Note: the PDK is modified. The flow below ran on ASAP7 with modified .lib files, in which the cells' delays, pin capacitances and power were randomly rescaled. The results are therefore not those of the original ASAP7. The other PDK files (.lef, .gds, wire RC) are unchanged.

<file path="src/rtl/cam_pixel_capture.sv">
// cam_pixel_capture: RGB444 byte-pair camera capture with raster coordinates; define CAPTURE_STARTUP_SKIP_EN to drop the first SKIP_FRAMES frames after reset
module cam_pixel_capture #(
  parameter int unsigned H_ACTIVE    = 640,
  parameter int unsigned V_ACTIVE    = 480,
  parameter int unsigned SKIP_FRAMES = 2
) (
  input  logic        clk,
  input  logic        reset,
  input  logic        vsync,
  input  logic        href,
  input  logic [7:0]  din,
  output logic [11:0] pixel,
  output logic        pixel_valid,
  output logic [9:0]  x,
  output logic [8:0]  y,
  output logic        frame_done,
  output logic        line_err
);
  typedef enum logic [1:0] {SYNC, VBLANK, ACTIVE, BYTE1} state_t;
`ifdef CAPTURE_STARTUP_SKIP_EN
  localparam int unsigned SKIP = SKIP_FRAMES;
`else
  localparam int unsigned SKIP = SKIP_FRAMES & 32'd0;
`endif
  localparam int SW = SKIP > 3 ? $clog2(SKIP + 1) : 2;
  state_t        state;
  logic [3:0]    r;
  logic [9:0]    col;
  logic [8:0]    row;
  logic          href_q, emitted, live, frame_end, in_range;
  logic [SW-1:0] skipped;
  assign frame_end = (state == ACTIVE || state == BYTE1) && vsync;
  assign live      = (SKIP == 0) || (32'(skipped) >= SKIP);
  assign in_range  = (32'(col) < H_ACTIVE) && (32'(row) < V_ACTIVE);
  // count completed frames until the startup skip window has passed; stops (saturates) once live
  always_ff @(posedge clk or negedge reset)
    if (!reset) skipped <= '0;
    else if (frame_end && !live) skipped <= skipped + 1'b1;
  // framing state machine, pixel assembly and registered outputs
  always_ff @(posedge clk or negedge reset)
    if (!reset) begin
      state       <= SYNC;
      r           <= '0;
      col         <= '0;
      row         <= '0;
      href_q      <= 1'b0;
      emitted     <= 1'b0;
      pixel       <= '0;
      pixel_valid <= 1'b0;
      x           <= '0;
      y           <= '0;
      frame_done  <= 1'b0;
      line_err    <= 1'b0;
    end else begin
      pixel_valid <= 1'b0;
      frame_done  <= 1'b0;
      href_q      <= href;
      case (state)
        SYNC: if (vsync) state <= VBLANK;
        VBLANK:
          if (!vsync) begin
            state    <= ACTIVE;
            col      <= '0;
            row      <= '0;
            line_err <= 1'b0;
            emitted  <= 1'b0;
          end
        ACTIVE, BYTE1:
          if (vsync) begin
            state      <= VBLANK;
            frame_done <= emitted;
            emitted    <= 1'b0;
          end else if (href) begin
            if (state == ACTIVE) begin
              r     <= din[3:0];
              state <= BYTE1;
            end else begin
              state <= ACTIVE;
              col   <= (col == 10'h3ff) ? col : col + 10'd1;
              if (in_range && live) begin
                pixel_valid <= 1'b1;
                pixel       <= {r, din};
                x           <= col;
                y           <= row;
                emitted     <= 1'b1;
              end
            end
          end else begin
            if (href_q) begin
              col <= '0;
              row <= (row == 9'h1ff) ? row : row + 9'd1;
            end
            if (state == BYTE1) begin
              line_err <= 1'b1;
              state    <= ACTIVE;
            end
          end
        default: state <= SYNC;
      endcase
    end
endmodule

</file>
<file path="config.mk">
export PLATFORM = asap7
export DESIGN_NAME = cam_pixel_capture
export DESIGN_NICKNAME = d
export VERILOG_FILES = /design/src/rtl/cam_pixel_capture.sv
export SDC_FILE = /design/constraint.sdc
export NUM_CORES = 1
export LEC_CHECK = 0
export ABC_CLOCK_PERIOD_IN_PS = 430
export BUFFER_PORTS_ARGS = -buffer_cell BUFx3_ASAP7_75t_R
export CAP_MARGIN = 20
export CORE_MARGIN = 1
export CORE_UTILIZATION = 38
export CORNER = TC
export DETAILED_ROUTE_END_ITERATION = 10
export PLACE_DENSITY = 0.69
export SETUP_SLACK_MARGIN = 5.0
export SLEW_MARGIN = 10
export SYNTH_ARGS = -nofsm -noshare
export SYNTH_HDL_FRONTEND = slang
export SYNTH_SLANG_ARGS = --single-unit
export TC_NLDM_LIB_FILES = /design/modified/asap7sc7p5t_AO_RVT_TT_nldm_211120.lib /design/modified/asap7sc7p5t_INVBUF_RVT_TT_nldm_220122.lib /design/modified/asap7sc7p5t_OA_RVT_TT_nldm_211120.lib /design/modified/asap7sc7p5t_SIMPLE_RVT_TT_nldm_211120.lib /design/modified/asap7sc7p5t_SEQ_RVT_TT_nldm_220123.lib
export TNS_END_PERCENT = 100
</file>
<file path="constraint.sdc">
# times in ps, capacitances in fF
create_clock -name clk -period 430 [get_ports clk]
set_clock_uncertainty 15 [all_clocks]
set_input_delay 64.5 -clock clk [delete_from_list [all_inputs] [get_ports clk]]
set_output_delay 64.5 -clock clk [all_outputs]
set_load 10 [all_outputs]
</file>
<file path="asap7_excerpts/config.mk">
# Excerpt of asap7/config.mk
# The design's config.mk overrides what is set with ?=.
export DONT_USE_CELLS          = *x1p*_ASAP7* *xp*_ASAP7*
export DONT_USE_CELLS          += SDF* ICG*
export IO_PLACER_H             ?= M4
export IO_PLACER_V             ?= M5
export PLACE_DENSITY ?= 0.60
export MIN_ROUTING_LAYER       ?= M2
export MIN_CLK_ROUTING_LAYER   ?= M4
export MAX_ROUTING_LAYER       ?= M7
</file>
<file path="asap7_excerpts/tech.lef">
# Excerpt of asap7/lef/asap7_tech_1x_201209.lef
LAYER M1
  TYPE ROUTING ;
  DIRECTION VERTICAL ;
  PITCH 0.036 ;
  WIDTH 0.018 ;
END M1
LAYER M2
  TYPE ROUTING ;
  DIRECTION HORIZONTAL ;
  WIDTH 0.018 ;
  PITCH 0.045 0.036 ;
END M2
LAYER M3
  TYPE ROUTING ;
  DIRECTION VERTICAL ;
  PITCH 0.036 ;
  WIDTH 0.018 ;
END M3
LAYER M4
  TYPE ROUTING ;
  DIRECTION HORIZONTAL ;
  PITCH 0.048 ;
  WIDTH 0.024 ;
END M4
LAYER M5
  TYPE ROUTING ;
  DIRECTION VERTICAL ;
  PITCH 0.048 ;
  WIDTH 0.024 ;
END M5
LAYER M6
  TYPE ROUTING ;
  DIRECTION HORIZONTAL ;
  PITCH 0.064 ;
  WIDTH 0.032 ;
END M6
LAYER M7
  TYPE ROUTING ;
  DIRECTION VERTICAL ;
  PITCH 0.064 ;
  WIDTH 0.032 ;
  TYPE ROUTING ;
  DIRECTION VERTICAL ;
END M7
# Excerpt of asap7/lef/asap7sc7p5t_28_R_1x_220121a.lef
SITE asap7sc7p5t
  CLASS CORE ;
  SIZE 0.054 BY 0.270 ;
END asap7sc7p5t
</file>
<file path="asap7_excerpts/setRC.tcl">
# Excerpt of asap7/setRC.tcl
# kohm/um and fF/um, for estimates until the routed wires are extracted.
set_layer_rc -layer M2 -resistance 4.62311E-02 -capacitance 1.84542E-01
set_layer_rc -layer M3 -resistance 3.63251E-02 -capacitance 1.53955E-01
set_layer_rc -layer M4 -resistance 2.03083E-02 -capacitance 1.89434E-01
set_layer_rc -layer M5 -resistance 1.93005E-02 -capacitance 1.71593E-01
set_layer_rc -layer M6 -resistance 1.18619E-02 -capacitance 1.76146E-01
set_layer_rc -layer M7 -resistance 1.25311E-02 -capacitance 1.47030E-01
set_wire_rc -signal -resistance 3.23151E-02 -capacitance 1.73323E-01
set_wire_rc -clock -resistance 5.13971E-02 -capacitance 1.44549E-01
</file>
<file path="asap7_excerpts/modified/cells.lib">
/* modified .lib (not the original values) */
/* Excerpt of the modified library that the flow read. It holds, for a selection of cell families,
   the type with the most total area after synthesis of the first run. Some cells of the worst setup
   path after layout of the first run are included. Delay tables are given for some arcs of that
   path, cut to the rows and columns near its slews and loads. Where several tables fit an arc's
   edges, the slowest sets its delay; tables that set no delay on this path are left out. The other
   tables are samples, cut to their first index points. All files have the units and conditions of
   the first. Everything else is left out. */
/* /design/modified/asap7sc7p5t_AO_RVT_TT_nldm_211120.lib (modified) */
library (asap7sc7p5t_AO_RVT_TT_nldm_211120) {
  delay_model : table_lookup;
  capacitive_load_unit (1,ff);
  leakage_power_unit : "1pW";
  time_unit : "1ps";
  voltage_unit : "1V";
  nom_voltage : 0.7;
  lu_table_template (delay_template_7x7_x1) {
    variable_1 : input_net_transition;
    variable_2 : total_output_net_capacitance;
  }
  cell (AO21x1_ASAP7_75t_R) {
    area : 0.08748;
    leakage_power () {
      value : 171.08;
    }
    pin (Y) {
      direction : output;
      function : "(A1 * A2) + (B)";
      timing () {
        related_pin : "A1";
        timing_sense : positive_unate;
        timing_type : combinational;
        cell_rise (delay_template_7x7_x1) {
          index_1 ("5, 10, 20");
          index_2 ("0.72, 1.44, 2.88");
          values ( \
            "17.5016, 20.9368, 27.1787", \
            "18.6646, 22.098, 28.3343", \
            "20.8007, 24.2378, 30.4868" \
          );
        }
      }
    }
    pin (A1) {
      direction : input;
      capacitance : 0.733953;
    }
    pin (A2) {
      direction : input;
      capacitance : 0.752426;
    }
    pin (B) {
      direction : input;
      capacitance : 0.753373;
    }
  }
}
/* /design/modified/asap7sc7p5t_INVBUF_RVT_TT_nldm_220122.lib (modified) */
library (asap7sc7p5t_INVBUF_RVT_TT_nldm_211120) {
  lu_table_template (delay_template_7x7_x1) {
    variable_1 : input_net_transition;
    variable_2 : total_output_net_capacitance;
  }
  power_lut_template (power_template_7x7_x1) {
    variable_1 : input_transition_time;
    variable_2 : total_output_net_capacitance;
  }
  cell (BUFx2_ASAP7_75t_R) {
    area : 0.0729;
    leakage_power () {
      value : 240.11;
    }
    pin (Y) {
      direction : output;
      function : "A";
      timing () {
        related_pin : "A";
        timing_sense : positive_unate;
        timing_type : combinational;
        cell_rise (delay_template_7x7_x1) {
          index_1 ("5, 10");
          index_2 ("1.44, 2.88");
          values ( \
            "20.7383, 24.7986", \
            "22.9152, 26.8902" \
          );
        }
      }
    }
    pin (A) {
      direction : input;
      capacitance : 0.496879;
    }
  }
  cell (INVx1_ASAP7_75t_R) {
    area : 0.04374;
    leakage_power () {
      value : 58.8326;
    }
    pin (Y) {
      direction : output;
      function : "!A";
      internal_power () {
        related_pin : "A";
        rise_power (power_template_7x7_x1) {
          index_1 ("5, 10");
          index_2 ("0.72, 1.44, 2.88");
          values ( \
            "0.170206, 0.17466, 0.177668", \
            "0.162732, 0.166933, 0.16822" \
          );
        }
      }
    }
    pin (A) {
      direction : input;
      capacitance : 0.68812;
    }
  }
  cell (INVx6_ASAP7_75t_R) {
    area : 0.11664;
    pin (Y) {
      direction : output;
      function : "!A";
      timing () {
        related_pin : "A";
        timing_sense : negative_unate;
        timing_type : combinational;
        cell_fall (delay_template_7x7_x1) {
          index_1 ("40, 80");
          index_2 ("46.08, 92.16, 184.32");
          values ( \
            "30.1696, 48.5721, 85.2582", \
            "40.0303, 58.6903, 95.1862" \
          );
        }
      }
    }
    pin (A) {
      direction : input;
      capacitance : 3.86551;
    }
  }
}
/* /design/modified/asap7sc7p5t_OA_RVT_TT_nldm_211120.lib (modified) */
library (asap7sc7p5t_OA_RVT_TT_nldm_211120) {
  lu_table_template (delay_template_7x7_x1) {
    variable_1 : input_net_transition;
    variable_2 : total_output_net_capacitance;
  }
  power_lut_template (power_template_7x7_x1) {
    variable_1 : input_transition_time;
    variable_2 : total_output_net_capacitance;
  }
  cell (OA21x2_ASAP7_75t_R) {
    area : 0.10206;
    leakage_power () {
      value : 357.422;
    }
    pin (Y) {
      direction : output;
      function : "(A1 * B) + (A2 * B)";
      timing () {
        related_pin : "B";
        timing_sense : positive_unate;
        timing_type : combinational;
        when : "(A1 * !A2)";
        cell_rise (delay_template_7x7_x1) {
          index_1 ("20, 40, 80");
          index_2 ("1.44, 2.88");
          values ( \
            "20.1859, 23.122", \
            "23.4362, 26.4079", \
            "28.3142, 31.3668" \
          );
        }
      }
      internal_power () {
        related_pin : "B";
        when : "(!A1 * A2)";
        rise_power (power_template_7x7_x1) {
          index_1 ("5, 10");
          index_2 ("1.44, 2.88, 5.76");
          values ( \
            "0.19566, 0.205116, 0.214709", \
            "0.191489, 0.200659, 0.210498" \
          );
        }
      }
    }
    pin (A1) {
      direction : input;
      capacitance : 0.582418;
    }
    pin (A2) {
      direction : input;
      capacitance : 0.614136;
    }
    pin (B) {
      direction : input;
      capacitance : 0.601287;
    }
  }
}
/* /design/modified/asap7sc7p5t_SIMPLE_RVT_TT_nldm_211120.lib (modified) */
library (asap7sc7p5t_SIMPLE_RVT_TT_nldm_211120) {
  lu_table_template (delay_template_7x7_x1) {
    variable_1 : input_net_transition;
    variable_2 : total_output_net_capacitance;
  }
  cell (AND2x2_ASAP7_75t_R) {
    area : 0.08748;
    leakage_power () {
      value : 236.662;
    }
    pin (Y) {
      direction : output;
      function : "(A * B)";
      timing () {
        related_pin : "A";
        timing_sense : positive_unate;
        timing_type : combinational;
        cell_rise (delay_template_7x7_x1) {
          index_1 ("5, 10, 20");
          index_2 ("1.44, 2.88");
          values ( \
            "14.9124, 17.6622", \
            "15.842, 18.5835", \
            "17.6136, 20.3504" \
          );
        }
      }
    }
    pin (A) {
      direction : input;
      capacitance : 0.492993;
    }
    pin (B) {
      direction : input;
      capacitance : 0.536848;
    }
  }
  cell (NAND2x1_ASAP7_75t_R) {
    area : 0.08748;
    leakage_power () {
      value : 150.539;
    }
    pin (Y) {
      direction : output;
      function : "(!A) + (!B)";
      timing () {
        related_pin : "B";
        timing_sense : negative_unate;
        timing_type : combinational;
        cell_rise (delay_template_7x7_x1) {
          index_1 ("40, 80");
          index_2 ("0.72, 1.44");
          values ( \
            "15.465, 19.5857", \
            "21.0128, 26.706" \
          );
        }
      }
    }
    pin (A) {
      direction : input;
      capacitance : 0.970379;
    }
    pin (B) {
      direction : input;
      capacitance : 0.970524;
    }
  }
  cell (NAND2x2_ASAP7_75t_R) {
    area : 0.1458;
    pin (Y) {
      direction : output;
      function : "(!A) + (!B)";
      timing () {
        related_pin : "A";
        timing_sense : negative_unate;
        timing_type : combinational;
        cell_rise (delay_template_7x7_x1) {
          index_1 ("40, 80");
          index_2 ("1.44, 2.88, 5.76");
          values ( \
            "18.4356, 21.9966, 27.9149", \
            "25.1456, 30.1727, 38.1463" \
          );
        }
      }
    }
    pin (A) {
      direction : input;
      capacitance : 1.88361;
    }
    pin (B) {
      direction : input;
      capacitance : 1.99873;
    }
  }
  cell (NOR2x1_ASAP7_75t_R) {
    area : 0.08748;
    leakage_power () {
      value : 137.866;
    }
    pin (Y) {
      direction : output;
      function : "(!A * !B)";
      timing () {
        related_pin : "A";
        timing_sense : negative_unate;
        timing_type : combinational;
        cell_rise (delay_template_7x7_x1) {
          index_1 ("5, 10, 20");
          index_2 ("0.72, 1.44, 2.88");
          values ( \
            "7.50189, 9.76969, 14.2373", \
            "8.71725, 11.003, 15.4938", \
            "10.6469, 13.1903, 17.7052" \
          );
        }
      }
    }
    pin (A) {
      direction : input;
      capacitance : 1.29175;
    }
    pin (B) {
      direction : input;
      capacitance : 1.31216;
    }
  }
  cell (OR3x1_ASAP7_75t_R) {
    area : 0.08748;
    pin (Y) {
      direction : output;
      function : "(A) + (B) + (C)";
      timing () {
        related_pin : "B";
        timing_sense : positive_unate;
        timing_type : combinational;
        cell_rise (delay_template_7x7_x1) {
          index_1 ("20, 40, 80");
          index_2 ("2.88, 5.76, 11.52");
          values ( \
            "31.1214, 44.0856, 69.8268", \
            "35.9081, 48.9105, 74.6377", \
            "42.1879, 55.1495, 81.0487" \
          );
        }
      }
    }
    pin (A) {
      direction : input;
      capacitance : 0.544188;
    }
    pin (B) {
      direction : input;
      capacitance : 0.508817;
    }
    pin (C) {
      direction : input;
      capacitance : 0.50908;
    }
  }
  cell (OR4x1_ASAP7_75t_R) {
    area : 0.10206;
    leakage_power () {
      value : 121.693;
    }
    pin (Y) {
      direction : output;
      function : "(A) + (B) + (C) + (D)";
      timing () {
        related_pin : "C";
        timing_sense : positive_unate;
        timing_type : combinational;
        cell_fall (delay_template_7x7_x1) {
          index_1 ("40, 80");
          index_2 ("2.88, 5.76, 11.52");
          values ( \
            "60.5149, 72.971, 95.2761", \
            "67.7937, 80.5447, 102.964" \
          );
        }
      }
    }
    pin (A) {
      direction : input;
      capacitance : 0.548481;
    }
    pin (B) {
      direction : input;
      capacitance : 0.507707;
    }
    pin (C) {
      direction : input;
      capacitance : 0.503955;
    }
    pin (D) {
      direction : input;
      capacitance : 0.521853;
    }
  }
  cell (TIEHIx1_ASAP7_75t_R) {
    area : 0.04374;
    leakage_power () {
      value : 1.52569;
    }
    pin (H) {
      direction : output;
      function : "1";
    }
  }
}
/* /design/modified/asap7sc7p5t_SEQ_RVT_TT_nldm_220123.lib (modified) */
library (asap7sc7p5t_SEQ_RVT_TT_nldm_220123) {
  lu_table_template (delay_template_7x7) {
    variable_1 : input_net_transition;
    variable_2 : total_output_net_capacitance;
  }
  power_lut_template (passive_power_template_7x1) {
    variable_1 : input_transition_time;
  }
  cell (DFFASRHQNx1_ASAP7_75t_R) {
    area : 0.37908;
    leakage_power () {
      value : 378.007;
    }
    pin (QN) {
      direction : output;
      function : "IQN";
      timing () {
        related_pin : "CLK";
        timing_sense : non_unate;
        timing_type : rising_edge;
        cell_fall (delay_template_7x7) {
          index_1 ("20, 40");
          index_2 ("2.88, 5.76");
          values ( \
            "86.7674, 102.885", \
            "93.5687, 109.691" \
          );
        }
      }
    }
    pin (CLK) {
      direction : input;
      capacitance : 0.449012;
      internal_power () {
        when : "(!D * !RESETN * !SETN * !QN)";
        rise_power (passive_power_template_7x1) {
          index_1 ("5, 10, 20");
          values ( \
            "0.352458, 0.348623, 0.342181" \
          );
        }
      }
    }
    pin (D) {
      direction : input;
      capacitance : 0.544829;
    }
    pin (RESETN) {
      direction : input;
      capacitance : 0.717596;
    }
    pin (SETN) {
      direction : input;
      capacitance : 1.04707;
    }
    ff (IQN,IQNN) {
      clear : "!SETN";
      clocked_on : "CLK";
      next_state : "!D";
      preset : "!RESETN";
    }
  }
}
</file>
(results with the modified .lib)
Use of the excerpt's cells after synthesis of the first run
{"cell": "DFFASRHQNx1", "n": 61, "area_um2": 23.124}
{"cell": "OA21x2", "n": 34, "area_um2": 3.470}
{"cell": "INVx1", "n": 58, "area_um2": 2.537}
{"cell": "NAND2x1", "n": 29, "area_um2": 2.537}
{"cell": "AO21x1", "n": 20, "area_um2": 1.750}
{"cell": "OR4x1", "n": 9, "area_um2": 0.919}
{"cell": "BUFx2", "n": 12, "area_um2": 0.875}
{"cell": "NOR2x1", "n": 10, "area_um2": 0.875}
{"cell": "AND2x2", "n": 9, "area_um2": 0.787}
{"cell": "OR3x1", "n": 8, "area_um2": 0.700}
{"cell": "NAND2x2", "n": 1, "area_um2": 0.146}
{"cell": "INVx6", "n": 1, "area_um2": 0.117}
{"cell": "TIEHIx1", "n": 1, "area_um2": 0.044}
{"cell": "types not in the excerpt (21)", "n": 66, "area_um2": 8.077}
{"cell": "total", "n": 319, "area_um2": 45.956}

Slew, load and delay along the final worst setup path of the first run
With extracted wires. A load is pins plus wire; the timer also models wire resistance, so a delay can differ from the table's value at that load.
{"block": "layout_launch", "kind": "register to register", "launch_clock_arrival_ps": 74.2}
{"cell": "DFFASRHQNx1", "pins": "CLK->QN", "edge_in_out": "rise->fall", "input_wire_delay_ps": 0.0, "input_slew_ps": 23.3, "load_cap_fF": 5.04, "cell_delay_ps": 99.8, "t_out_ps": 174.0}
{"cell": "OR4x1", "pins": "C->Y", "edge_in_out": "fall->fall", "input_wire_delay_ps": 0.3, "input_slew_ps": 65.2, "load_cap_fF": 6.66, "cell_delay_ps": 80.7, "t_out_ps": 255.0}
{"cell": "NAND2x2", "pins": "A->Y", "edge_in_out": "fall->rise", "input_wire_delay_ps": 1.1, "input_slew_ps": 64.0, "load_cap_fF": 1.07, "cell_delay_ps": 21.3, "t_out_ps": 277.4}
{"cell": "OR3x1", "pins": "B->Y", "edge_in_out": "rise->rise", "input_wire_delay_ps": 0.0, "input_slew_ps": 20.7, "load_cap_fF": 4.80, "cell_delay_ps": 39.7, "t_out_ps": 317.2}
{"cell": "INVx6", "pins": "A->Y", "edge_in_out": "rise->fall", "input_wire_delay_ps": 0.5, "input_slew_ps": 53.2, "load_cap_fF": 47.79, "cell_delay_ps": 28.2, "t_out_ps": 345.9}
{"cell": "NAND2x1", "pins": "B->Y", "edge_in_out": "fall->rise", "input_wire_delay_ps": 11.4, "input_slew_ps": 62.8, "load_cap_fF": 0.71, "cell_delay_ps": 18.5, "t_out_ps": 375.8}
{"cell": "OA21x2", "pins": "B->Y", "edge_in_out": "rise->rise", "input_wire_delay_ps": 0.1, "input_slew_ps": 23.1, "load_cap_fF": 0.72, "cell_delay_ps": 19.2, "t_out_ps": 395.0}
{"block": "layout_capture", "arrival_ps": 395.1, "required_ps": 469.3, "slack_ps": 74.2}

(results with the modified .lib)
==> impl_metrics.json, run 1 <==
{
  "status": "finished, violations left",
  "violations": "hold timing",
  "ys_seq_elements": 61,
  "synth_ff_type": "DFFASRHQNx1",
  "critPathKind": "reg -> reg",
  "synth-simple-area-share_pct": 20.78,
  "end_kind": "flop",
  "clockBufferDepth": 2,
  "post_drt_wl_per_cell_um": 1.547,
  "synthCells": 319,
  "cellLeakagePower_uw": 0.05802,
  "peakVddDrop_uv": 4935,
  "synthAdderAreaFrac_pct": 0,
  "max_cap_violations": 0,
  "cts_tree": "built",
  "vias": 3056,
  "ys_top_cells_by_area": "DFFASRHQNx1 50%, OA21x2 7.6%, INVx1 5.5%",
  "dr.first_iter.drc_count": 92,
  "drt-total-wl_um": 783,
  "syn_avg_cell_area_um2": 0.1441,
  "fill_cells": 602,
  "synth-seq-area-share_pct": 50.32,
  "setup_violations": 0,
  "finalWorstSetupSlack_ps": 74.22,
  "die_h_um": 13.00,
  "core_um2": 118.4,
  "die_area_um2": 168.9,
  "start_kind": "flop",
  "grt_util_m2_pct": 13.60,
  "crit_required_ps": 469,
  "clk_pin_slew_ps": 23,
  "grt-ovfl-total": 0,
  "synth_comb_area_leader": "simple AND/OR/NAND/NOR gates",
  "hold_viol": 3,
  "place.gp.congestion": 0.5398,
  "synth_most_common_cell": "DFFASRHQNx1",
  "tightest_slew_ps": 216.8,
  "ctsRootBufferMaster": "BUFx4",
  "power-per-cell-area_mw_per_mm2": 10210,
  "synth_cell_type_count": 34,
  "clock_latency_ps": 74,
  "grt_util_m4_pct": 2.010,
  "nets": 435,
  "port_buffers": 45,
  "grt_pass1_wl_um": 1304,
  "drv_slew": 0,
  "yosys_warnings": 1,
  "grt_pass1_vias": 2825,
  "synthArstFlopShare_pct": 100.0,
  "htree_levels": 3,
  "critical_path_peak_fanout": 55,
  "hold_path.class": "in -> async",
  "postRouteAntennaNets": 0,
  "post_cts_resized": 0,
  "slew-limit-headroom_pct": 32.23,
  "n_antenna_cell": 0,
  "dp_hpwl_um": 563,
  "synth_compound_area_share_pct": 17.89,
  "mappedNetlistArea_um2": 45.96,
  "holdWs_ps": -0.4892,
  "io_pins": 46,
  "synth_common_cells": "61 x DFFASRHQNx1, 58 x INVx1, 34 x OA21x2",
  "start_util_pct": 38.82,
  "fmax_mhz": 2811,
  "rsz0062_at_grt": "no",
  "vias_per_cell": 6.040,
  "synth_xor_area_share_pct": 0,
  "cts_buffers": 9,
  "synth_top_area_cell": "DFFASRHQNx1",
  "tns_ps": 0,
  "grt-busiest-layer": "M2",
  "fin_crit_sh_pct": 82.74,
  "synth_top_area_share_pct": 50.32,
  "arrival_ps": 395,
  "layout_min_cycle_time_ps": 355.8,
  "cts_num_sinks": 61,
  "place_ws_ps": 83.13,
  "dr.pass1.iters": 2,
  "dieWidth_um": 13.00,
  "track_usage_pct": 6.006,
  "total_power_uw": 557.9,
  "synthToLayoutAreaGrowth_pct": 18.94,
  "drc": 0,
  "drive_gt1_share_pct": 30.52,
  "grt_max_degree": 62,
  "use_m3_pct": 11.42,
  "rows": 40
}
-- through the flow --
stage          utilization, %  cell area [um2]  hold slack [ps]  std cells
6_report                46.17            54.66          -0.4892        506
5_1_grt                 46.17            54.66           0.5879        506
4_1_cts                 46.11            54.59            2.114        505
3_5_place_dp            44.63            52.84            58.33        485
3_3_place_gp            44.63            52.84            58.02        485
2_1_floorplan               -            48.58            24.10        379
-- final timing paths --
check | startpoint | to | slack [ps] | depth (start not counted)
max in group asynchronous | reset | row[8] | 346 | 1
worst min-delay path | reset | x[4] | -0.5 | 1
worst max-delay path | row[7] | x[1] | 74 | 6
worst min register to register | pixel[8] | pixel[8] | 57 | 2
worst max register to register | row[7] | x[1] | 74 | 6
min in group clk | din[7] | pixel[7] | 6 | 3
-- area by class of cell --
type / instances / area, um2 / area share, %
Tie cell: 61 / 2.668 / 4.881
Clock buffer: 12 / 1.181 / 2.161
Sequential cell: 61 / 23.12 / 42.30
Timing Repair Buffer: 56 / 4.797 / 8.776
Multi-Input combinational cell: 175 / 17.77 / 32.52
Tap cell: 80 / 2.333 / 4.268
Inverter: 59 / 2.654 / 4.855
Clock inverter: 2 / 0.1312 / 0.2401
-- kinds of logic after synthesis --
family / Yosys count
AND/OR/NAND/NOR: 99
flip-flops: 61
AO/OA/AOI/OAI: 76
buffers and inverters: 82
other: 1
-- sequential cells by signal (all words and copies together), names as in the netlist --
| register | flops |
|---|---|
| y | 9 |
| frame_done | 1 |
| r | 4 |
| state | 2 |
| x | 10 |
| href_q | 1 |
| row | 9 |
| col | 10 |
| pixel_valid | 1 |
| pixel | 12 |
| line_err | 1 |
| emitted | 1 |
-- placed cells by master, fill, tap and decap left out, types with 2 or more instances in the layout --
| master | n |
|---|---|
| OR3x1 | 8 |
| AO221x1 | 4 |
| BUFx4 | 9 |
| AO21x1 | 20 |
| INVx1 | 58 |
| OR4x1 | 9 |
| AND4x1 | 7 |
| OR5x1 | 4 |
| OR2x2 | 5 |
| BUFx3 | 49 |
| BUFx2 | 9 |
| NAND2x1 | 29 |
| AND2x4 | 3 |
| AND3x1 | 8 |
| OA211x2 | 2 |
| AO21x2 | 3 |
| AOI21x1 | 3 |
| NOR2x1 | 10 |
| OA21x2 | 34 |
| AND5x1 | 3 |
| NOR3x1 | 3 |
| AND2x2 | 9 |
| DFFASRHQNx1 | 61 |
| TIEHIx1 | 61 |
| OAI21x1 | 5 |
-- power by group --
part / switching (uW) / leakage [uW] / internal (uW) / total (uW)
logic: 139 / 0.0423 / 72.9 / 212
clock network: 54.7 / 0.00252 / 45.8 / 100
registers: 18.0 / 0.0132 / 227 / 245
total: 212 / 0.0580 / 346 / 558
-- layer usage --
layer	up-vias	wire length, um
M1	1186	-
M2	1677	303
M3	162	370
M4	31	78
M5	0	30
M6	0	0
M7	-	0
-- what timing repair did --
item / CTS / global route
setup buffers: 0 / 0
hold endpoints to repair: 7 / 1
hold buffers: 6 / 1
-- worst max-delay path, stage by stage, from the launching register on --
cell         delay, ps
DFFASRHQNx1        100
OR4x1               81
NAND2x2             21
OR3x1               40
INVx6               28
NAND2x1             19
OA21x2              19
Note: power is estimated with default switching activity, not from simulation.
==> inputs of run 2 (changes only) <==
--- a/config.mk
+++ b/config.mk
@@ -5,7 +5,7 @@
 export SDC_FILE = /design/constraint.sdc
 export NUM_CORES = 1
 export LEC_CHECK = 0
-export ABC_CLOCK_PERIOD_IN_PS = 430
+export ABC_CLOCK_PERIOD_IN_PS = 340
 export BUFFER_PORTS_ARGS = -buffer_cell BUFx3_ASAP7_75t_R
 export CAP_MARGIN = 20
 export CORE_MARGIN = 1
==> constraint.sdc (replaced) <==
# times in ps, capacitances in fF
create_clock -name clk -period 340 [get_ports clk]
set_clock_uncertainty 15 [all_clocks]
set_input_delay 51 -clock clk [delete_from_list [all_inputs] [get_ports clk]]
set_output_delay 51 -clock clk [all_outputs]
set_load 10 [all_outputs]
(results with the modified .lib)
==> run 2 against run 1 <==
The flow now finishes without violations. Sequential power rose by 23%. Clock-buffer cell count unchanged. Cell count increased by 5.5%. Total power up 30%. Critical path type unchanged. Cell area grew 4.2%. Non-clock buffer count increased by 26. Critical endpoint is now x[2]. First-iteration DRC count fell by 2.2%. Largest power group unchanged. Worst hold slack better by 9.2 ps. Flip-flop and latch count is the same. Clock power increased by 39%.
==> impl_metrics.json, run 2 (same netlist as run 1, synthesis figures left out) <==
{
  "place_ws_ps": 24.90,
  "cts_setup_buffers": 0,
  "max_cap_violations": 0,
  "dr_wl_m3_um": 404,
  "m4WireLength_um": 79,
  "finalWorstSetupSlack_ps": 16.86,
  "clk_pin_slew_ps": 24,
  "dr.pass1.iters": 4,
  "start_util_pct": 38.82,
  "htree_levels": 3,
  "drive_gt1_share_pct": 34.80,
  "cp_top_family": "simple AND/OR/NAND/NOR gates",
  "ctsRootBufferMaster": "BUFx4",
  "drv_slew": 0,
  "ctsHoldBuffers": 16,
  "fmax_mhz": 3095,
  "critical_path_peak_fanout": 55,
  "dpl.cell_count": 501,
  "status": "finished, final reports clean",
  "post_drt_wl_per_cell_um": 1.560,
  "grt_max_degree": 62,
  "drc": 0,
  "slew-limit-headroom_pct": 31.64,
  "cts_buffers": 9,
  "grt_pass1_vias": 2904,
  "setup_violations": 0,
  "cts_num_sinks": 61,
  "crit_chain": "OR4x1, NAND2x2, OR3x1, INVx6, NAND2x1, OA21x2",
  "place_area_um2": 54.24,
  "fin_crit_sh_pct": 95.04,
  "rsz0062_at_grt": "no",
  "regMostFlops": "pixel",
  "slowest_stage": "DFFASRHQNx1",
  "hold_path.class": "in -> async",
  "cellLeakagePower_uw": 0.06469,
  "largest_reg_flops": 12,
  "arrival_ps": 363,
  "cts_tree": "built",
  "fin_area_um2": 56.96,
  "port_buffers": 45,
  "clock_latency_ps": 76,
  "vias_per_cell": 5.936,
  "power-per-cell-area_mw_per_mm2": 12740,
  "tns_ps": 0,
  "dieWidth_um": 13.00,
  "layout_min_cycle_time_ps": 323.1,
  "largestRegisters": "pixel x12, col x10, x x10",
  "critPathKind": "reg -> reg",
  "nets": 461,
  "drt-total-wl_um": 833,
  "vias": 3170,
  "track_usage_pct": 6.263,
  "end_kind": "flop",
  "io_pins": 46,
  "tightest_slew_ps": 218.7,
  "final_common_cell": "BUFx3",
  "core_um2": 118.4,
  "max_stage_delay_ps": 76,
  "post_cts_resized": 0,
  "n_antenna_cell": 0,
  "grt_pass1_wl_um": 1365,
  "hold_viol": 0,
  "synthToLayoutAreaGrowth_pct": 23.95,
  "drt-m2-wl_um": 319,
  "rows": 40,
  "die_area_um2": 168.9,
  "postRouteAntennaNets": 0,
  "start_kind": "flop",
  "final_cell_mix": "65 x BUFx3, 61 x DFFASRHQNx1, 61 x TIEHIx1, 58 x INVx1, 34 x OA21x2",
  "place.gp.congestion": 0.5387,
  "die_h_um": 13.00,
  "clockBufferDepth": 2,
  "critical_path_buf_inv_count": 1,
  "fin_cells": 534,
  "dp_hpwl_um": 601.7,
  "dr.first_iter.drc_count": 90,
  "grt-ovfl-total": 0,
  "peakVddDrop_uv": 5823,
  "crit_required_ps": 380
}
run 2: cell types whose count changed in the layout (fill, tap and decap cells not counted):
cell	delta
INVx3	+1
BUFx2	+9
BUFx3	+16
BUFx4f	+1
INVx2	+1
run 2: worst paths after layout:
kind,startpoint,endpoint,slack (ps),depth (start not counted)
worst max register to register,row[8],x[2],17,6
worst min register to register,pixel[10],pixel[10],57,2
min in group clk,din[1],pixel[1],11,4
max in group asynchronous,reset,y[7],248,2
worst min-delay path,reset,x[0],9,2
worst max-delay path,row[8],x[2],17,6
run 2: area by class of cell:
cell class,count,area [um2]
well taps,80,2.333
clock inverters,4,0.2624
fillers,635,61.43
flip-flops and latches,61,23.12
repair buffers,82,6.926
tie cells,61,2.668
inverters,59,2.654
multi-input cells,175,17.77
clock buffers,12,1.225
run 2: through the flow:
step	util (%)	total power, uW	hold slack [ps]
2_1_floorplan	-	526.7	10.60
3_3_place_gp	45.81	589.3	53.42
3_5_place_dp	45.81	591.6	53.75
4_1_cts	48.05	730.1	1.182
5_1_grt	48.12	745.5	7.435
6_report	48.12	725.6	8.701
run 2: where the power goes:
group          total [uW]  internal (uW)  switching [uW]  leakage [uW]
sequential            302            287            15.2        0.0132
combinational         284           98.4             186        0.0487
clock                 139           62.9            76.3       0.00279
run 2: metal layers:
layer / track usage, % / part of all wire, % / vias to the layer above
M5: 2.200 / 3.6 / 0
M7: 0 / 0 / -
M4: 2.297 / 9.5 / 41
M1: - / - / 1240
M2: 14.40 / 38 / 1704
M6: 0 / 0 / 0
M3: 12.00 / 48 / 185
run 2: worst register-to-register path: stages (launching register included):
cell and delay [ps]:
DFFASRHQNx1 76, OR4x1 74, NAND2x2 22, OR3x1 40, INVx6 32, NAND2x1 26, OA21x2 18
